This run uses the IHP SG13G2 PDK with a modified .lib file. The gates' delay, capacitance and power values were changed, so the results differ from those of the original IHP SG13G2. The other PDK files (.lef, .gds, wire RC) are unchanged.

File: config.mk
export PLATFORM = ihp-sg13g2
export DESIGN_NAME = bf_bus_responder
export DESIGN_NICKNAME = d
export VERILOG_FILES = /design/src/rtl/bf_bus_pkg.sv /design/src/rtl/bf_sync_fifo.sv /design/src/rtl/bf_bus_responder.sv
export SDC_FILE = /design/constraint.sdc
export NUM_CORES = 2
export LEC_CHECK = 0
export BUFFER_PORTS_ARGS = -buffer_cell sg13g2_buf_4
export CORE_MARGIN = 24
export CORE_UTILIZATION = 56
export DETAILED_ROUTE_END_ITERATION = 8
export LIB_FILES = /design/modified/sg13g2_stdcell_typ_1p20V_25C.lib
export PLACE_DENSITY = 0.89
export RECOVER_POWER = 25
export SLEW_MARGIN = 10
export SYNTH_ARGS = -nofsm -noshare
export SYNTH_HDL_FRONTEND = slang
export SYNTH_SLANG_ARGS = --single-unit
File: constraint.sdc
create_clock -name clk -period 1.15 [get_ports clk]
set_input_delay 0.2875 -clock clk [delete_from_list [all_inputs] [get_ports clk]]
set_output_delay 0.2875 -clock clk [all_outputs]
set_load 0.005 [all_outputs]
File: src/rtl/bf_bus_pkg.sv
// bf_bus_pkg: shared FSM states, op encoding and width constants for the brainfuck bus responder.
package bf_bus_pkg;
  localparam int BYTE_W          = 8;
  localparam int MAX_WAIT_STATES = 15;
  localparam int WAIT_W          = $clog2(MAX_WAIT_STATES + 1);
  typedef enum logic [1:0] {ST_IDLE, ST_MEM_WAIT, ST_ACK} state_t;
  // {space, dir}: space 0=RAM 1=IO, dir 0=read 1=write
  typedef enum logic [1:0] {
    OP_MEM_RD = 2'b00,
    OP_MEM_WR = 2'b01,
    OP_IO_RD  = 2'b10,
    OP_IO_WR  = 2'b11
  } op_t;
endpackage

File: src/rtl/bf_sync_fifo.sv
// bf_sync_fifo: synchronous FIFO with extra-MSB wrap pointers; push ignored when full, pop ignored when empty.
module bf_sync_fifo #(
  parameter int WIDTH = 8,
  parameter int DEPTH = 4
) (
  input  logic             clk,
  input  logic             rst_n,
  input  logic             i_push,
  input  logic [WIDTH-1:0] i_data,
  input  logic             i_pop,
  output logic [WIDTH-1:0] o_head,
  output logic             o_full,
  output logic             o_empty
);
  localparam int AW = $clog2(DEPTH);
  logic [AW:0]      r_wp, r_rp;
  logic [WIDTH-1:0] r_mem [DEPTH];
  logic             w_push, w_pop;
  assign o_empty = r_wp == r_rp;
  assign o_full  = (r_wp[AW] != r_rp[AW]) && (r_wp[AW-1:0] == r_rp[AW-1:0]);
  assign w_push  = i_push && !o_full;
  assign w_pop   = i_pop && !o_empty;
  assign o_head  = r_mem[r_rp[AW-1:0]];
  always_ff @(posedge clk or negedge rst_n)
    if (!rst_n) begin
      r_wp <= '0;
      r_rp <= '0;
    end else begin
      if (w_push) r_wp <= r_wp + 1'b1;
      if (w_pop) r_rp <= r_rp + 1'b1;
    end
  always_ff @(posedge clk)
    if (w_push) r_mem[r_wp[AW-1:0]] <= i_data;
endmodule

File: src/rtl/bf_bus_responder.sv
// bf_bus_responder: data RAM plus RX/TX byte FIFOs behind the CPU rd/wr/mreq/ioreq/ready bus.
// BF_BUS_PROTOCOL_CHECK_EN: acknowledge illegal requests with no side effect and raise sticky err_o.
module bf_bus_responder
  import bf_bus_pkg::*;
#(
  parameter int DATA_ADDR_WIDTH = 8,
  parameter int FIFO_DEPTH      = 4,
  parameter int WAIT_STATES     = 1
) (
  input  logic                       clk,
  input  logic                       rst_n,
  input  logic [DATA_ADDR_WIDTH-1:0] addr_i,
  input  logic [BYTE_W-1:0]          data_i,
  output logic [BYTE_W-1:0]          data_o,
  input  logic                       rd,
  input  logic                       wr,
  input  logic                       mreq,
  input  logic                       ioreq,
  output logic                       ready,
  input  logic [BYTE_W-1:0]          rx_data,
  input  logic                       rx_valid,
  output logic                       rx_ready,
  output logic [BYTE_W-1:0]          tx_data,
  output logic                       tx_valid,
  input  logic                       tx_ready
`ifdef BF_BUS_PROTOCOL_CHECK_EN
  ,
  output logic                       err_o
`endif
);
  localparam logic [WAIT_W-1:0] WAIT_INIT = WAIT_W'(WAIT_STATES == 0 ? 0 : WAIT_STATES - 1);
  state_t                     r_state;
  op_t                        r_op;
  logic                       r_nop, r_ready;
  logic [WAIT_W-1:0]          r_cnt;
  logic [DATA_ADDR_WIDTH-1:0] r_addr;
  logic [BYTE_W-1:0]          r_data;
  logic [BYTE_W-1:0]          r_mem [2**DATA_ADDR_WIDTH];
  logic w_legal, w_mem_req, w_io_rd, w_io_wr, w_ack;
  logic w_rx_pop, w_rx_full, w_rx_empty, w_tx_push, w_tx_full, w_tx_empty, w_ram_we;
  logic [BYTE_W-1:0] w_rx_head;
  assign w_legal   = (mreq ^ ioreq) && (rd ^ wr);
  assign w_mem_req = w_legal && mreq;
  assign w_io_rd   = w_legal && ioreq && rd;
  assign w_io_wr   = w_legal && ioreq && wr;
  // side effects land on the edge that leaves ACK; illegal-request ACKs are inert
  assign w_ack     = (r_state == ST_ACK) && !r_nop;
  assign w_rx_pop  = w_ack && (r_op == OP_IO_RD);
  assign w_tx_push = w_ack && (r_op == OP_IO_WR);
  assign w_ram_we  = w_ack && (r_op == OP_MEM_WR);
  assign ready     = r_ready;
  assign data_o    = r_data;
  assign rx_ready  = !w_rx_full;
  assign tx_valid  = !w_tx_empty;
`ifdef BF_BUS_PROTOCOL_CHECK_EN
  logic r_err, w_illegal;
  assign w_illegal = (mreq || ioreq) && !w_legal;
  assign err_o     = r_err;
`endif
  always_ff @(posedge clk or negedge rst_n)
    if (!rst_n) begin
      r_state <= ST_IDLE;
      r_op    <= OP_MEM_RD;
      r_nop   <= 1'b0;
      r_ready <= 1'b0;
      r_cnt   <= '0;
      r_addr  <= '0;
      r_data  <= '0;
`ifdef BF_BUS_PROTOCOL_CHECK_EN
      r_err   <= 1'b0;
`endif
    end else begin
      r_ready <= 1'b0;
      case (r_state)
        ST_IDLE: begin
          r_nop  <= 1'b0;
          r_addr <= addr_i;
          r_op   <= op_t'({ioreq, wr});
          if (w_mem_req) begin
            if (WAIT_STATES == 0) begin
              r_state <= ST_ACK;
              r_ready <= 1'b1;
              if (rd) r_data <= r_mem[addr_i];
            end else begin
              r_state <= ST_MEM_WAIT;
              r_cnt   <= WAIT_INIT;
            end
          end else if (w_io_rd && !w_rx_empty) begin
            r_state <= ST_ACK;
            r_ready <= 1'b1;
            r_data  <= w_rx_head;
          end else if (w_io_wr && !w_tx_full) begin
            r_state <= ST_ACK;
            r_ready <= 1'b1;
          end
`ifdef BF_BUS_PROTOCOL_CHECK_EN
          else if (w_illegal) begin
            r_state <= ST_ACK;
            r_ready <= 1'b1;
            r_nop   <= 1'b1;
            r_data  <= '0;
            r_err   <= 1'b1;
          end
`endif
        end
        ST_MEM_WAIT: begin
          if (!w_mem_req) r_state <= ST_IDLE;
          else if (r_cnt == '0) begin
            r_state <= ST_ACK;
            r_ready <= 1'b1;
            if (r_op == OP_MEM_RD) r_data <= r_mem[r_addr];
          end else r_cnt <= r_cnt - 1'b1;
        end
        default: r_state <= ST_IDLE;
      endcase
    end
  always_ff @(posedge clk)
    if (w_ram_we) r_mem[r_addr] <= data_i;
  bf_sync_fifo #(.WIDTH(BYTE_W), .DEPTH(FIFO_DEPTH)) u_rx (
    .clk(clk), .rst_n(rst_n), .i_push(rx_valid), .i_data(rx_data), .i_pop(w_rx_pop),
    .o_head(w_rx_head), .o_full(w_rx_full), .o_empty(w_rx_empty)
  );
  bf_sync_fifo #(.WIDTH(BYTE_W), .DEPTH(FIFO_DEPTH)) u_tx (
    .clk(clk), .rst_n(rst_n), .i_push(w_tx_push), .i_data(data_i), .i_pop(tx_ready),
    .o_head(tx_data), .o_full(w_tx_full), .o_empty(w_tx_empty)
  );
endmodule

File: ihp-sg13g2_excerpts/config.mk
# Some lines of ihp-sg13g2/config.mk
# The design's config.mk overrides what is set with ?=.
export DONT_USE_CELLS += \
sg13g2_lgcp_1 \
sg13g2_sighold \
sg13g2_slgcp_1 \
sg13g2_dfrbp_2
export IO_PLACER_V ?= Metal2
export IO_PLACER_H ?= Metal3
export CORE_MARGIN ?= 17.5
export PLACE_DENSITY ?= 0.65
export MIN_ROUTING_LAYER    ?= Metal2
export MAX_ROUTING_LAYER    ?= Metal5
File: ihp-sg13g2_excerpts/tech.lef
# Some lines of ihp-sg13g2/lef/sg13g2_tech.lef
LAYER Metal2
  TYPE ROUTING ;
  DIRECTION VERTICAL ;
  PITCH 0.48 ;
  WIDTH 0.20 ;
END Metal2
LAYER Metal3
  TYPE ROUTING ;
  DIRECTION HORIZONTAL ;
  PITCH 0.42 ;
  WIDTH 0.20 ;
END Metal3
LAYER Metal4
  TYPE ROUTING ;
  DIRECTION VERTICAL ;
  PITCH 0.48 ;
  WIDTH 0.20 ;
END Metal4
LAYER Metal5
  TYPE ROUTING ;
  DIRECTION HORIZONTAL ;
  PITCH 0.42 ;
  WIDTH 0.20 ;
END Metal5
# Some lines of ihp-sg13g2/lef/sg13g2_stdcell.lef
SITE CoreSite
  CLASS CORE ;
  SIZE 0.48 BY 3.78 ;
END CoreSite
File: ihp-sg13g2_excerpts/setRC.tcl
# Some lines of ihp-sg13g2/setRC.tcl
# Resistance in kohm and capacitance in pF, per um of wire. Final timing uses extracted values instead.
set_layer_rc -layer Metal2 -resistance 2.53519E-03 -capacitance 1.69121E-04
set_layer_rc -layer Metal3 -resistance 1.54329E-03 -capacitance 1.82832E-04
set_layer_rc -layer Metal4 -resistance 6.31424E-04 -capacitance 1.66454E-04
set_layer_rc -layer Metal5 -resistance 6.84051E-04 -capacitance 8.57431E-05
set_wire_rc -signal -resistance 2.07259E-03 -capacitance 1.73072E-04
set_wire_rc -clock -resistance 2.48603E-03 -capacitance 1.44812E-04
File: ihp-sg13g2_excerpts/modified/cells.lib
/* Modified .lib (not the original IHP SG13G2 values) */
/* An excerpt, not the whole library; the values are the modified ones that the flow read. Cells:
   for some kinds of gate, the type with the most total area after synthesis. Some cells of the
   worst setup path after synthesis are included. Delay tables are given for some arcs of that path,
   cut to the rows and columns near its slews and loads. Where several tables fit an arc's edges,
   the slowest sets its delay; tables that set no delay on this path are left out. Further tables
   are examples, with their first few index points only. Other cells, attributes and tables are
   omitted. */
/* /design/modified/sg13g2_stdcell_typ_1p20V_25C.lib (modified) */
library (sg13g2_stdcell_typ_1p20V_25C) {
  delay_model : table_lookup;
  capacitive_load_unit (1,pf);
  leakage_power_unit : "1pW";
  time_unit : "1ns";
  voltage_unit : "1V";
  nom_voltage : 1.2;
  power_lut_template (POWER_7x7ds1) {
    variable_1 : input_transition_time;
    variable_2 : total_output_net_capacitance;
  }
  lu_table_template (TIMING_DELAY_7x7ds1) {
    variable_1 : input_net_transition;
    variable_2 : total_output_net_capacitance;
  }
  power_lut_template (passive_POWER_7x1ds1) {
    variable_1 : input_transition_time;
  }
  cell (sg13g2_a21oi_1) {
    area : 9.072;
    pin (Y) {
      direction : "output";
      function : "!((A1*A2)+B1)";
      timing () {
        related_pin : "B1";
        timing_sense : negative_unate;
        timing_type : combinational;
        when : "(A1 * !A2)";
        cell_fall (TIMING_DELAY_7x7ds1) {
          index_1 ("0.0186, 0.0966");
          index_2 ("0.001, 0.0234, 0.039");
          values ( \
            "0.013134, 0.0438683, 0.0643572", \
            "0.0259886, 0.0711086, 0.0933864" \
          );
        }
      }
    }
    pin (A1) {
      direction : "input";
      capacitance : 0.00232072;
      rise_capacitance : 0.00229916;
      fall_capacitance : 0.00234228;
    }
    pin (A2) {
      direction : "input";
      capacitance : 0.00234811;
      rise_capacitance : 0.00238378;
      fall_capacitance : 0.00231243;
    }
    pin (B1) {
      direction : "input";
      capacitance : 0.00221628;
      rise_capacitance : 0.00227058;
      fall_capacitance : 0.002162;
    }
  }
  cell (sg13g2_a22oi_1) {
    area : 10.8486;
    cell_leakage_power : 333.276;
    pin (Y) {
      direction : "output";
      function : "!((A1*A2)+(B1*B2))";
    }
    pin (A1) {
      direction : "input";
      capacitance : 0.00238978;
      rise_capacitance : 0.00237204;
      fall_capacitance : 0.00240752;
    }
    pin (A2) {
      direction : "input";
      capacitance : 0.00238368;
      rise_capacitance : 0.00242324;
      fall_capacitance : 0.00234413;
    }
    pin (B1) {
      direction : "input";
      capacitance : 0.00233916;
      rise_capacitance : 0.00244479;
      fall_capacitance : 0.00223354;
    }
    pin (B2) {
      direction : "input";
      capacitance : 0.00232185;
      rise_capacitance : 0.00237067;
      fall_capacitance : 0.00227304;
    }
  }
  cell (sg13g2_and2_1) {
    area : 9.072;
    cell_leakage_power : 169.26;
    pin (X) {
      direction : "output";
      function : "(A*B)";
      timing () {
        related_pin : "A";
        timing_sense : positive_unate;
        timing_type : combinational;
        cell_rise (TIMING_DELAY_7x7ds1) {
          index_1 ("0.0186, 0.0966");
          index_2 ("0.001, 0.0234");
          values ( \
            "0.0384525, 0.0783476", \
            "0.0571226, 0.0975821" \
          );
        }
      }
    }
    pin (A) {
      direction : "input";
      capacitance : 0.00185607;
      rise_capacitance : 0.00185739;
      fall_capacitance : 0.00185474;
    }
    pin (B) {
      direction : "input";
      capacitance : 0.00185137;
      rise_capacitance : 0.00189033;
      fall_capacitance : 0.0018124;
    }
  }
  cell (sg13g2_buf_2) {
    area : 9.072;
    pin (X) {
      direction : "output";
      function : "A";
      timing () {
        related_pin : "A";
        timing_sense : positive_unate;
        timing_type : combinational;
        cell_fall (TIMING_DELAY_7x7ds1) {
          index_1 ("0.0186, 0.0966");
          index_2 ("0.001, 0.0468");
          values ( \
            "0.0628791, 0.126245", \
            "0.100249, 0.164953" \
          );
        }
      }
    }
    pin (A) {
      direction : "input";
      capacitance : 0.00188587;
      rise_capacitance : 0.00191736;
      fall_capacitance : 0.00185437;
    }
  }
  cell (sg13g2_buf_8) {
    area : 23.5872;
    cell_leakage_power : 942.058;
    pin (X) {
      direction : "output";
      function : "A";
      internal_power () {
        related_pin : "A";
        rise_power (POWER_7x7ds1) {
          index_1 ("0.0186, 0.0966, 0.174");
          index_2 ("0.001, 0.1872, 0.312");
          values ( \
            "0.0273104, 0.0304339, 0.0305919", \
            "0.0267725, 0.0289338, 0.0296811", \
            "0.0271086, 0.0284814, 0.0286521" \
          );
        }
      }
    }
    pin (A) {
      direction : "input";
      capacitance : 0.00616736;
      rise_capacitance : 0.00627037;
      fall_capacitance : 0.00606436;
    }
  }
  cell (sg13g2_dfrbpq_1) {
    area : 48.9888;
    cell_leakage_power : 658.566;
    pin (Q) {
      direction : "output";
      function : "IQ";
      timing () {
        related_pin : "CLK";
        timing_sense : non_unate;
        timing_type : rising_edge;
        cell_rise (TIMING_DELAY_7x7ds1) {
          index_1 ("0.0186, 0.0966");
          index_2 ("0.001, 0.0234, 0.039");
          values ( \
            "0.118797, 0.168383, 0.201303", \
            "0.147351, 0.197374, 0.230382" \
          );
        }
      }
    }
    pin (CLK) {
      direction : "input";
      capacitance : 0.00210496;
      rise_capacitance : 0.00225671;
      fall_capacitance : 0.00192791;
      internal_power () {
        rise_power (passive_POWER_7x1ds1) {
          index_1 ("0.0186, 0.0966, 0.174");
          values ( \
            "0.00839557, 0.00810198, 0.00812204" \
          );
        }
      }
    }
    pin (D) {
      direction : "input";
      capacitance : 0.00107891;
      rise_capacitance : 0.00107124;
      fall_capacitance : 0.00108659;
    }
    pin (RESET_B) {
      direction : "input";
      capacitance : 0.00386586;
      rise_capacitance : 0.00387341;
      fall_capacitance : 0.00385957;
    }
    ff (IQ,IQN) {
      clear : "RESET_B'";
      clocked_on : "CLK";
      next_state : "D";
    }
  }
  cell (sg13g2_inv_1) {
    area : 5.4432;
    cell_leakage_power : 83.7943;
    pin (Y) {
      direction : "output";
      function : "!(A)";
    }
    pin (A) {
      direction : "input";
      capacitance : 0.00226529;
      rise_capacitance : 0.00230617;
      fall_capacitance : 0.00222441;
    }
  }
  cell (sg13g2_inv_8) {
    area : 18.144;
    pin (Y) {
      direction : "output";
      function : "!(A)";
      timing () {
        related_pin : "A";
        timing_sense : negative_unate;
        timing_type : combinational;
        cell_fall (TIMING_DELAY_7x7ds1) {
          index_1 ("0.0186, 0.0966");
          index_2 ("0.001, 0.1872");
          values ( \
            "0.00972163, 0.0441118", \
            "0.0189617, 0.0719105" \
          );
        }
      }
    }
    pin (A) {
      direction : "input";
      capacitance : 0.0177361;
      rise_capacitance : 0.0180532;
      fall_capacitance : 0.0174189;
    }
  }
  cell (sg13g2_mux2_1) {
    area : 18.144;
    cell_leakage_power : 344.875;
    pin (X) {
      direction : "output";
      function : "(!S*A0)+(S*A1)";
      timing () {
        related_pin : "A0";
        timing_sense : positive_unate;
        timing_type : combinational;
        cell_rise (TIMING_DELAY_7x7ds1) {
          index_1 ("0.0186, 0.0966, 0.174");
          index_2 ("0.001, 0.0234, 0.039");
          values ( \
            "0.0855388, 0.162, 0.210062", \
            "0.12399, 0.200812, 0.248977", \
            "0.150155, 0.227944, 0.276265" \
          );
        }
      }
      internal_power () {
        related_pin : "S";
        rise_power (POWER_7x7ds1) {
          index_1 ("0.0186, 0.0966, 0.174");
          index_2 ("0.001, 0.0234, 0.039");
          values ( \
            "0.00553683, 0.005769, 0.00578577", \
            "0.00548111, 0.00570151, 0.00573713", \
            "0.00546208, 0.00563929, 0.00567686" \
          );
        }
      }
    }
    pin (A0) {
      direction : "input";
      capacitance : 0.00208541;
      rise_capacitance : 0.00211726;
      fall_capacitance : 0.00205356;
    }
    pin (A1) {
      direction : "input";
      capacitance : 0.00216346;
      rise_capacitance : 0.00219518;
      fall_capacitance : 0.00213174;
    }
    pin (S) {
      direction : "input";
      capacitance : 0.00378773;
      rise_capacitance : 0.00382244;
      fall_capacitance : 0.00375302;
    }
  }
  cell (sg13g2_nand2_1) {
    area : 7.2576;
    cell_leakage_power : 138.118;
    pin (Y) {
      direction : "output";
      function : "!(A*B)";
    }
    pin (A) {
      direction : "input";
      capacitance : 0.00227988;
      rise_capacitance : 0.00231284;
      fall_capacitance : 0.00224693;
    }
    pin (B) {
      direction : "input";
      capacitance : 0.00235271;
      rise_capacitance : 0.00244586;
      fall_capacitance : 0.00225956;
    }
  }
  cell (sg13g2_nand3b_1) {
    area : 12.7008;
    pin (Y) {
      direction : "output";
      function : "!(!A_N*B*C)";
      timing () {
        related_pin : "C";
        timing_sense : negative_unate;
        timing_type : combinational;
        cell_fall (TIMING_DELAY_7x7ds1) {
          index_1 ("0.0186, 0.0966");
          index_2 ("0.001, 0.0234");
          values ( \
            "0.0596324, 0.194348", \
            "0.0843695, 0.224681" \
          );
        }
      }
    }
    pin (A_N) {
      direction : "input";
      capacitance : 0.00175582;
      rise_capacitance : 0.00177949;
      fall_capacitance : 0.00173215;
    }
    pin (B) {
      direction : "input";
      capacitance : 0.00234874;
      rise_capacitance : 0.00243224;
      fall_capacitance : 0.00226523;
    }
    pin (C) {
      direction : "input";
      capacitance : 0.00236197;
      rise_capacitance : 0.00245781;
      fall_capacitance : 0.00226614;
    }
  }
  cell (sg13g2_nor2_1) {
    area : 7.2576;
    cell_leakage_power : 195.699;
    pin (Y) {
      direction : "output";
      function : "!(A+B)";
      timing () {
        related_pin : "A";
        timing_sense : negative_unate;
        timing_type : combinational;
        cell_rise (TIMING_DELAY_7x7ds1) {
          index_1 ("0.0186, 0.0966");
          index_2 ("0.001, 0.0234, 0.039");
          values ( \
            "0.0255882, 0.105479, 0.160245", \
            "0.0400225, 0.124464, 0.179414" \
          );
        }
      }
    }
    pin (A) {
      direction : "input";
      capacitance : 0.00316231;
      rise_capacitance : 0.00313267;
      fall_capacitance : 0.00319195;
    }
    pin (B) {
      direction : "input";
      capacitance : 0.00303582;
      rise_capacitance : 0.00311248;
      fall_capacitance : 0.00295915;
    }
  }
  cell (sg13g2_o21ai_1) {
    area : 9.072;
    cell_leakage_power : 298.87;
    pin (Y) {
      direction : "output";
      function : "!((A1+A2)*B1)";
      timing () {
        related_pin : "B1";
        timing_sense : negative_unate;
        timing_type : combinational;
        when : "(!A1 * A2)";
        cell_rise (TIMING_DELAY_7x7ds1) {
          index_1 ("0.0186, 0.0966");
          index_2 ("0.001, 0.0234");
          values ( \
            "0.0285703, 0.113211", \
            "0.0544913, 0.160509" \
          );
        }
      }
    }
    pin (A1) {
      direction : "input";
      capacitance : 0.0032704;
      rise_capacitance : 0.00336025;
      fall_capacitance : 0.00318055;
    }
    pin (A2) {
      direction : "input";
      capacitance : 0.00324038;
      rise_capacitance : 0.00342171;
      fall_capacitance : 0.00305905;
    }
    pin (B1) {
      direction : "input";
      capacitance : 0.00311334;
      rise_capacitance : 0.00320063;
      fall_capacitance : 0.00302605;
    }
  }
  cell (sg13g2_or2_1) {
    area : 9.072;
    cell_leakage_power : 136.725;
    pin (X) {
      direction : "output";
      function : "(A+B)";
    }
    pin (A) {
      direction : "input";
      capacitance : 0.00204906;
      rise_capacitance : 0.00204122;
      fall_capacitance : 0.0020569;
    }
    pin (B) {
      direction : "input";
      capacitance : 0.00190661;
      rise_capacitance : 0.00194964;
      fall_capacitance : 0.00186357;
    }
  }
  cell (sg13g2_or3_1) {
    area : 12.7008;
    pin (X) {
      direction : "output";
      function : "(A+B+C)";
      timing () {
        related_pin : "B";
        timing_sense : positive_unate;
        timing_type : combinational;
        cell_fall (TIMING_DELAY_7x7ds1) {
          index_1 ("0.0186, 0.0966, 0.174");
          index_2 ("0.001, 0.0234, 0.039");
          values ( \
            "0.090956, 0.144197, 0.171062", \
            "0.110953, 0.164384, 0.19154", \
            "0.12579, 0.180344, 0.207679" \
          );
        }
      }
    }
    pin (A) {
      direction : "input";
      capacitance : 0.00215321;
      rise_capacitance : 0.00216199;
      fall_capacitance : 0.00214444;
    }
    pin (B) {
      direction : "input";
      capacitance : 0.00209793;
      rise_capacitance : 0.00212844;
      fall_capacitance : 0.00206743;
    }
    pin (C) {
      direction : "input";
      capacitance : 0.00199456;
      rise_capacitance : 0.00207449;
      fall_capacitance : 0.00191463;
    }
  }
  cell (sg13g2_tiehi) {
    area : 7.2576;
    cell_leakage_power : 120.197;
    pin (L_HI) {
      direction : "output";
      function : "1";
    }
  }
  cell (sg13g2_xnor2_1) {
    area : 14.5152;
    cell_leakage_power : 222.034;
    pin (Y) {
      direction : "output";
      function : "!(A^B)";
    }
    pin (A) {
      direction : "input";
      capacitance : 0.00489096;
      rise_capacitance : 0.00491983;
      fall_capacitance : 0.00486208;
    }
    pin (B) {
      direction : "input";
      capacitance : 0.00442683;
      rise_capacitance : 0.00444536;
      fall_capacitance : 0.0044083;
    }
  }
  cell (sg13g2_xor2_1) {
    area : 14.5152;
    pin (X) {
      direction : "output";
      function : "(A^B)";
      timing () {
        related_pin : "B";
        timing_sense : positive_unate;
        timing_type : combinational;
        when : "!A";
        cell_rise (TIMING_DELAY_7x7ds1) {
          index_1 ("0.0186, 0.0966");
          index_2 ("0.001, 0.0234");
          values ( \
            "0.0464125, 0.126075", \
            "0.0658291, 0.146838" \
          );
        }
      }
    }
    pin (A) {
      direction : "input";
      capacitance : 0.00499838;
      rise_capacitance : 0.00505788;
      fall_capacitance : 0.00493889;
    }
    pin (B) {
      direction : "input";
      capacitance : 0.00446798;
      rise_capacitance : 0.00453859;
      fall_capacitance : 0.00439737;
    }
  }
}
(results with the modified .lib)
# The excerpt's cells in the synthesized netlist
[synth_cells_by_type]
columns = ["lib_cell", "n", "area_um2"]
rows = [
  ["dfrbpq_1", 2149, 105276.9],
  ["mux2_1", 2182, 39590.2],
  ["buf_8", 291, 6863.9],
  ["nand2_1", 211, 1531.4],
  ["a22oi_1", 132, 1432.0],
  ["nor2_1", 158, 1146.7],
  ["o21ai_1", 66, 598.8],
  ["buf_2", 55, 499.0],
  ["a21oi_1", 54, 489.9],
  ["and2_1", 27, 244.9],
  ["xnor2_1", 11, 159.7],
  ["xor2_1", 8, 116.1],
  ["or2_1", 11, 99.8],
  ["inv_1", 13, 70.8],
  ["nand3b_1", 4, 50.8],
  ["inv_8", 1, 18.1],
  ["or3_1", 1, 12.7],
  ["tiehi", 1, 7.3],
  ["types not in the excerpt (26)", 1345, 30244.2],
  ["total", 6720, 188453.1],
]

# Worst setup path after synthesis, arc by arc
# OpenSTA, ideal clock, no wires.
[synth_launch]
kind = "input to register"
port_arrival_ns = 0.2875
[synth_arcs]
columns = ["lib_cell", "pins", "edges", "input_transition_ns", "fanout", "load_cap_pF", "cell_delay_ns"]
rows = [
  ["buf_8", "A->X", "rise->rise", 0.0000, 3, 0.0090, 0.0515],
  ["xor2_1", "B->X", "rise->rise", 0.0178, 2, 0.0049, 0.0602],
  ["nand3b_1", "C->Y", "rise->fall", 0.0427, 1, 0.0018, 0.0725],
  ["buf_2", "A->X", "fall->fall", 0.0446, 5, 0.0132, 0.0923],
  ["or4_1", "C->X", "fall->fall", 0.0352, 1, 0.0061, 0.1358],
  ["buf_8", "A->X", "fall->fall", 0.0368, 5, 0.0127, 0.0781],
  ["o21ai_1", "B1->Y", "fall->rise", 0.0217, 1, 0.0063, 0.0497],
  ["buf_8", "A->X", "rise->rise", 0.1120, 9, 0.0439, 0.1192],
  ["inv_8", "A->Y", "rise->fall", 0.0401, 8, 0.0179, 0.0158],
  ["or3_1", "B->X", "fall->fall", 0.0103, 1, 0.0030, 0.0936],
  ["o21ai_1", "B1->Y", "fall->rise", 0.0245, 1, 0.0023, 0.0354],
  ["a21oi_1", "B1->Y", "rise->fall", 0.0672, 1, 0.0011, 0.0213],
]
[synth_capture]
t_arrival_ns = 1.1130
required_ns = 1.0607
setup_slack_ns = -0.0524

(results with the modified .lib)
==> reports/qor.log <==
qor: clock_network.clk_pin_slew_worst_paths 0.03 ns
qor: setup_path.worst_setup_path_end_kind flop
qor: drt.drt_pass1_iterations 8
qor: clock_network.cts_buffers 350
qor: timing.grt_setup_unrepaired true
qor: drt.wl_metal4 106 mm
qor: timing.setup_violations 2,101
qor: floorplanning.ios 51
qor: hold_path.timing.hold.worst.class in -> reg
qor: floorplanning.die_width 628 µm
qor: pwr.p_switching 34,200 µW
qor: logic_synthesis.synth-warning-count 1
qor: timing.worstMarginPinSlew 0.591 ns
qor: drt.postRouteAntennaNets 0
qor: pwr.power.leakage 16.1 µW
qor: floorplanning.die_area 395,000 µm²
qor: logic_synthesis.synth.avg_cell_area 28.0 µm²
qor: timing.post-route-period-util 176%
qor: pwr.power_density 675 nW/µm²
qor: layout.final_common_cell sg13g2_mux2_1
qor: placed_design.numPlacedInstances 9,877
qor: layout.finish.cell_count_without_fillers 10,393
qor: clock_network.cts_num_sinks 2,149
qor: timing.maxSlewViolCount 0
qor: floorplanning.rows 152
qor: layout.final_cell_mix 2,170 x sg13g2_mux2_1, 2,144 x sg13g2_dfrbpq_1, 2,112 x sg13g2_tiehi, 948 x sg13g2_buf_1, 611 x sg13g2_buf_2
qor: clock_network.cts_tree done
qor: setup_path.timing.critical_path.max_delay_family buffers and inverters
qor: layout.area_grow_syn2layout 22.8%
qor: setup_path.worstPathMaxFanout 8
qor: setup_path.timing.critical_path.cells buf_8 -> buf_8 -> buf_4 -> buf_2 -> mux4_1 -> and2_1 -> a21oi_1 -> o21ai_1 -> nand3_1 -> a21oi_1 -> nand4_1 -> buf_2 -> a22oi_1
qor: timing.timing.hold.ws 0.138 ns
qor: placed_design.dpl_worst_slack -0.976 ns
qor: grt.remaining_overflow_grt 0
qor: pwr.p_seq_share 51.4%
qor: floorplanning.dieHeight 628 µm
qor: timing.timing.slew.headroom 76.4%
qor: logic_synthesis.synth-seq-cells 2,149
qor: logic_synthesis.yosys-top-cells-area sg13g2_dfrbpq_1 56%, sg13g2_mux2_1 21%, sg13g2_mux4_1 11%
qor: drt.wire_length_after_detailed_routing 584 mm
qor: drt.detail_route.wl_per_cell 56.2 µm
qor: clock_network.htree_levels 6
qor: grt.grt_max_degree 17
qor: logic_synthesis.cell_count_after_synthesis 6,720
qor: drt.route.layer.metal2.wl 261 mm
qor: floorplanning.core_region_area 333,000 µm²
qor: setup_path.critPathArrivalTime 2.38 ns
qor: drt.detail_route.iter0.violations 11,029
qor: drt.metal3_wirelength 209 mm
qor: floorplanning.start_util 56.6%
qor: clock_network.insertion_delay_of_the_later_clocked_pin_in_the_worst_skew_pair 0.45 ns
qor: drt.vias 82,088
qor: setup_path.worst_ep_required_time 1.50 ns
qor: logic_synthesis.post_synth_num_cell_types 44
qor: logic_synthesis.synth_top_area_share 55.9%
qor: pwr.design_internal_power 122,000 µW
qor: drt.drt-vias-per-instance 7.90
qor: setup_path.startpoint_class_of_the_critical_path flop
qor: timing.report.final.hold_viol_count 0
qor: grt.antenna_found_initial 0
qor: grt.global_route_wire_length_before_repair 733 mm
qor: timing.fin_ws -0.880 ns
qor: pwr.clockPowerShare 37.4%
qor: layout.stdcell_area 231,000 µm²
qor: placed_design.placement.cell_area 205,000 µm²
qor: drt.route.top_layer_used Metal5
qor: outcome.violations_in_the_final_reports max-fanout violations, negative setup slack
qor: grt.grt_util_all_layers 16.6%
qor: job.cap_viol_max_count 0
qor: placed_design.gp_routability_congestion 0.606
qor: placed_design.detailedPlacementHpwl 324 mm
qor: placed_design.place.port_buffers 50
qor: clock_network.clockRootBuffer sg13g2_buf_16
qor: pwr.peakVddDrop 19,300 µV
qor: clock_network.cts_buffer_depth 4
qor: logic_synthesis.cell_type_with_the_highest_aggregate_area_in_the_netlist sg13g2_dfrbpq_1
qor: grt.grt_pass1_vias 76,062
qor: timing.fmaxAchievable 0.493 GHz
qor: pwr.pwr-share-comb 11.2%
qor: outcome.run_status finished, violations left
qor: pwr.total_power 156,000 µW
qor: setup_path.cp_num_buf_inv 5
qor: setup_path.timing.setup.critical_path_class reg -> reg
qor: logic_synthesis.yosysSeqAreaShare 55.9%
qor: layout.layout.nets 10,386
qor: timing.layout_min_cycle_time 2.03 ns
qor: drt.drc 0
qor: layout.layout-drive-gt1-share 16.3%
qor: floorplanning.num_tap_cells 0
qor: timing.drv_fanout 1
qor: setup_path.timing.critical_path.slowest_cell_delay 0.22 ns
qor: timing.clock_skew 0.0237 ns
qor: pwr.netSwitchingFraction 21.9%
qor: layout.n_antenna_cell 0
qor: logic_synthesis.synth.cell_area 188,000 µm²
qor: setup_path.cp_slowest_cell sg13g2_o21ai_1
-- Yosys cell counts, drive strengths merged --
library cell  count
inv              18
nand4            24
mux4            535
buf             845
tiehi             1
dfrbpq         2149
o21ai            66
and2             28
nor4             17
a221oi           20
nand3b            4
nor3             20
mux2           2191
a21oi            54
or4               2
nand3            57
nor2b            23
a21o             12
xor2              8
nand2b           43
nor2            213
or3               1
dlygate4sd2       6
a22oi           132
nand2           224
xnor2            11
and3              2
or2              11
and4              3
-- layer usage --
| metal | track usage, % | vias to the layer above |
|---|---|---|
| Metal3 | 22.4 | 8854 |
| Metal1 | - | 32023 |
| Metal2 | 40.4 | 40527 |
| Metal4 | 5.07 | 684 |
| Metal5 | 0.557 | - |
-- power by group through the flow --
stage                     sequential [µW]  clock (µW)  combinational, µW
after floorplan                     79800           0               9720
after global placement              80300           0              13800
after detailed placement            80400           0              14000
after CTS                           80000       55800              15200
after global routing                80400       59900              17800
final                               80300       58400              17500
-- metrics by stage --
stage                     utilization (%)  TNS (ns)
final                                69.4  -1002.84
after global routing                 69.4  -1109.11
after CTS                            68.7   -649.01
after detailed placement             61.7  -1354.16
after global placement               61.7  -1302.89
after floorplan                         -   -0.0725
-- cell families after synthesis --
group	share of synthesized area, %
other cells	0.00385
simple gates	3.05
flops	55.9
mux	31.9
xor+xnor	0.146
compound gates	1.57
buf+inv	7.44
-- registers in the layout, indices dropped and copies added, names as in the netlist, 2 cells and up --
name        cells
r_mem        2048
r_state         2
u_rx.r_wp       3
r_op            2
u_rx.r_mem     32
u_tx.r_wp       3
u_tx.r_rp       3
r_cnt           4
u_tx.r_mem     32
data_o          8
u_rx.r_rp       3
r_addr          8
-- path summary, 6_finish.rpt --
check / depth (start not counted) / slack [ns] / to / start
setup / recovery: 13 / -0.88 / data_o[4] / r_addr[0]
hold / removal: 5 / 0.14 / ready / mreq
setup reg to reg: 13 / -0.88 / data_o[4] / r_addr[0]
hold reg to reg: 1 / 0.20 / u_rx.r_rp[2] / u_rx.r_rp[2]
max in group asynchronous: 2 / 0.38 / r_addr[5] / rst_n
min in group asynchronous: 2 / 0.42 / r_cnt[0] / rst_n
-- tightest hold or removal path, delay by kind of cell --
family | cells | cell delay, ns
buffers and inverters | 2 | 0.10
AOI/OAI and AO/OA | 2 | 0.10
and+or+nand+nor | 1 | 0.07
-- timing repair --
item,4_1_cts,5_1_grt
endpoints found under the setup margin,2098,2112
pin swaps,100,55
hold buffers,15,3
hold endpoints to repair,42,3
setup buffers,65,60
resized for setup,695,312
-- layout make-up --
type,instances,area [µm²]
tie,2112,15300
inverter,18,118
clock inverter,2,12.7
multi-input combinational,3701,69700
timing repair buffer,2022,23200
sequential,2149,105000
fill,11376,102000
clock buffer,389,17600
Power figures use the tool's default switching activity.
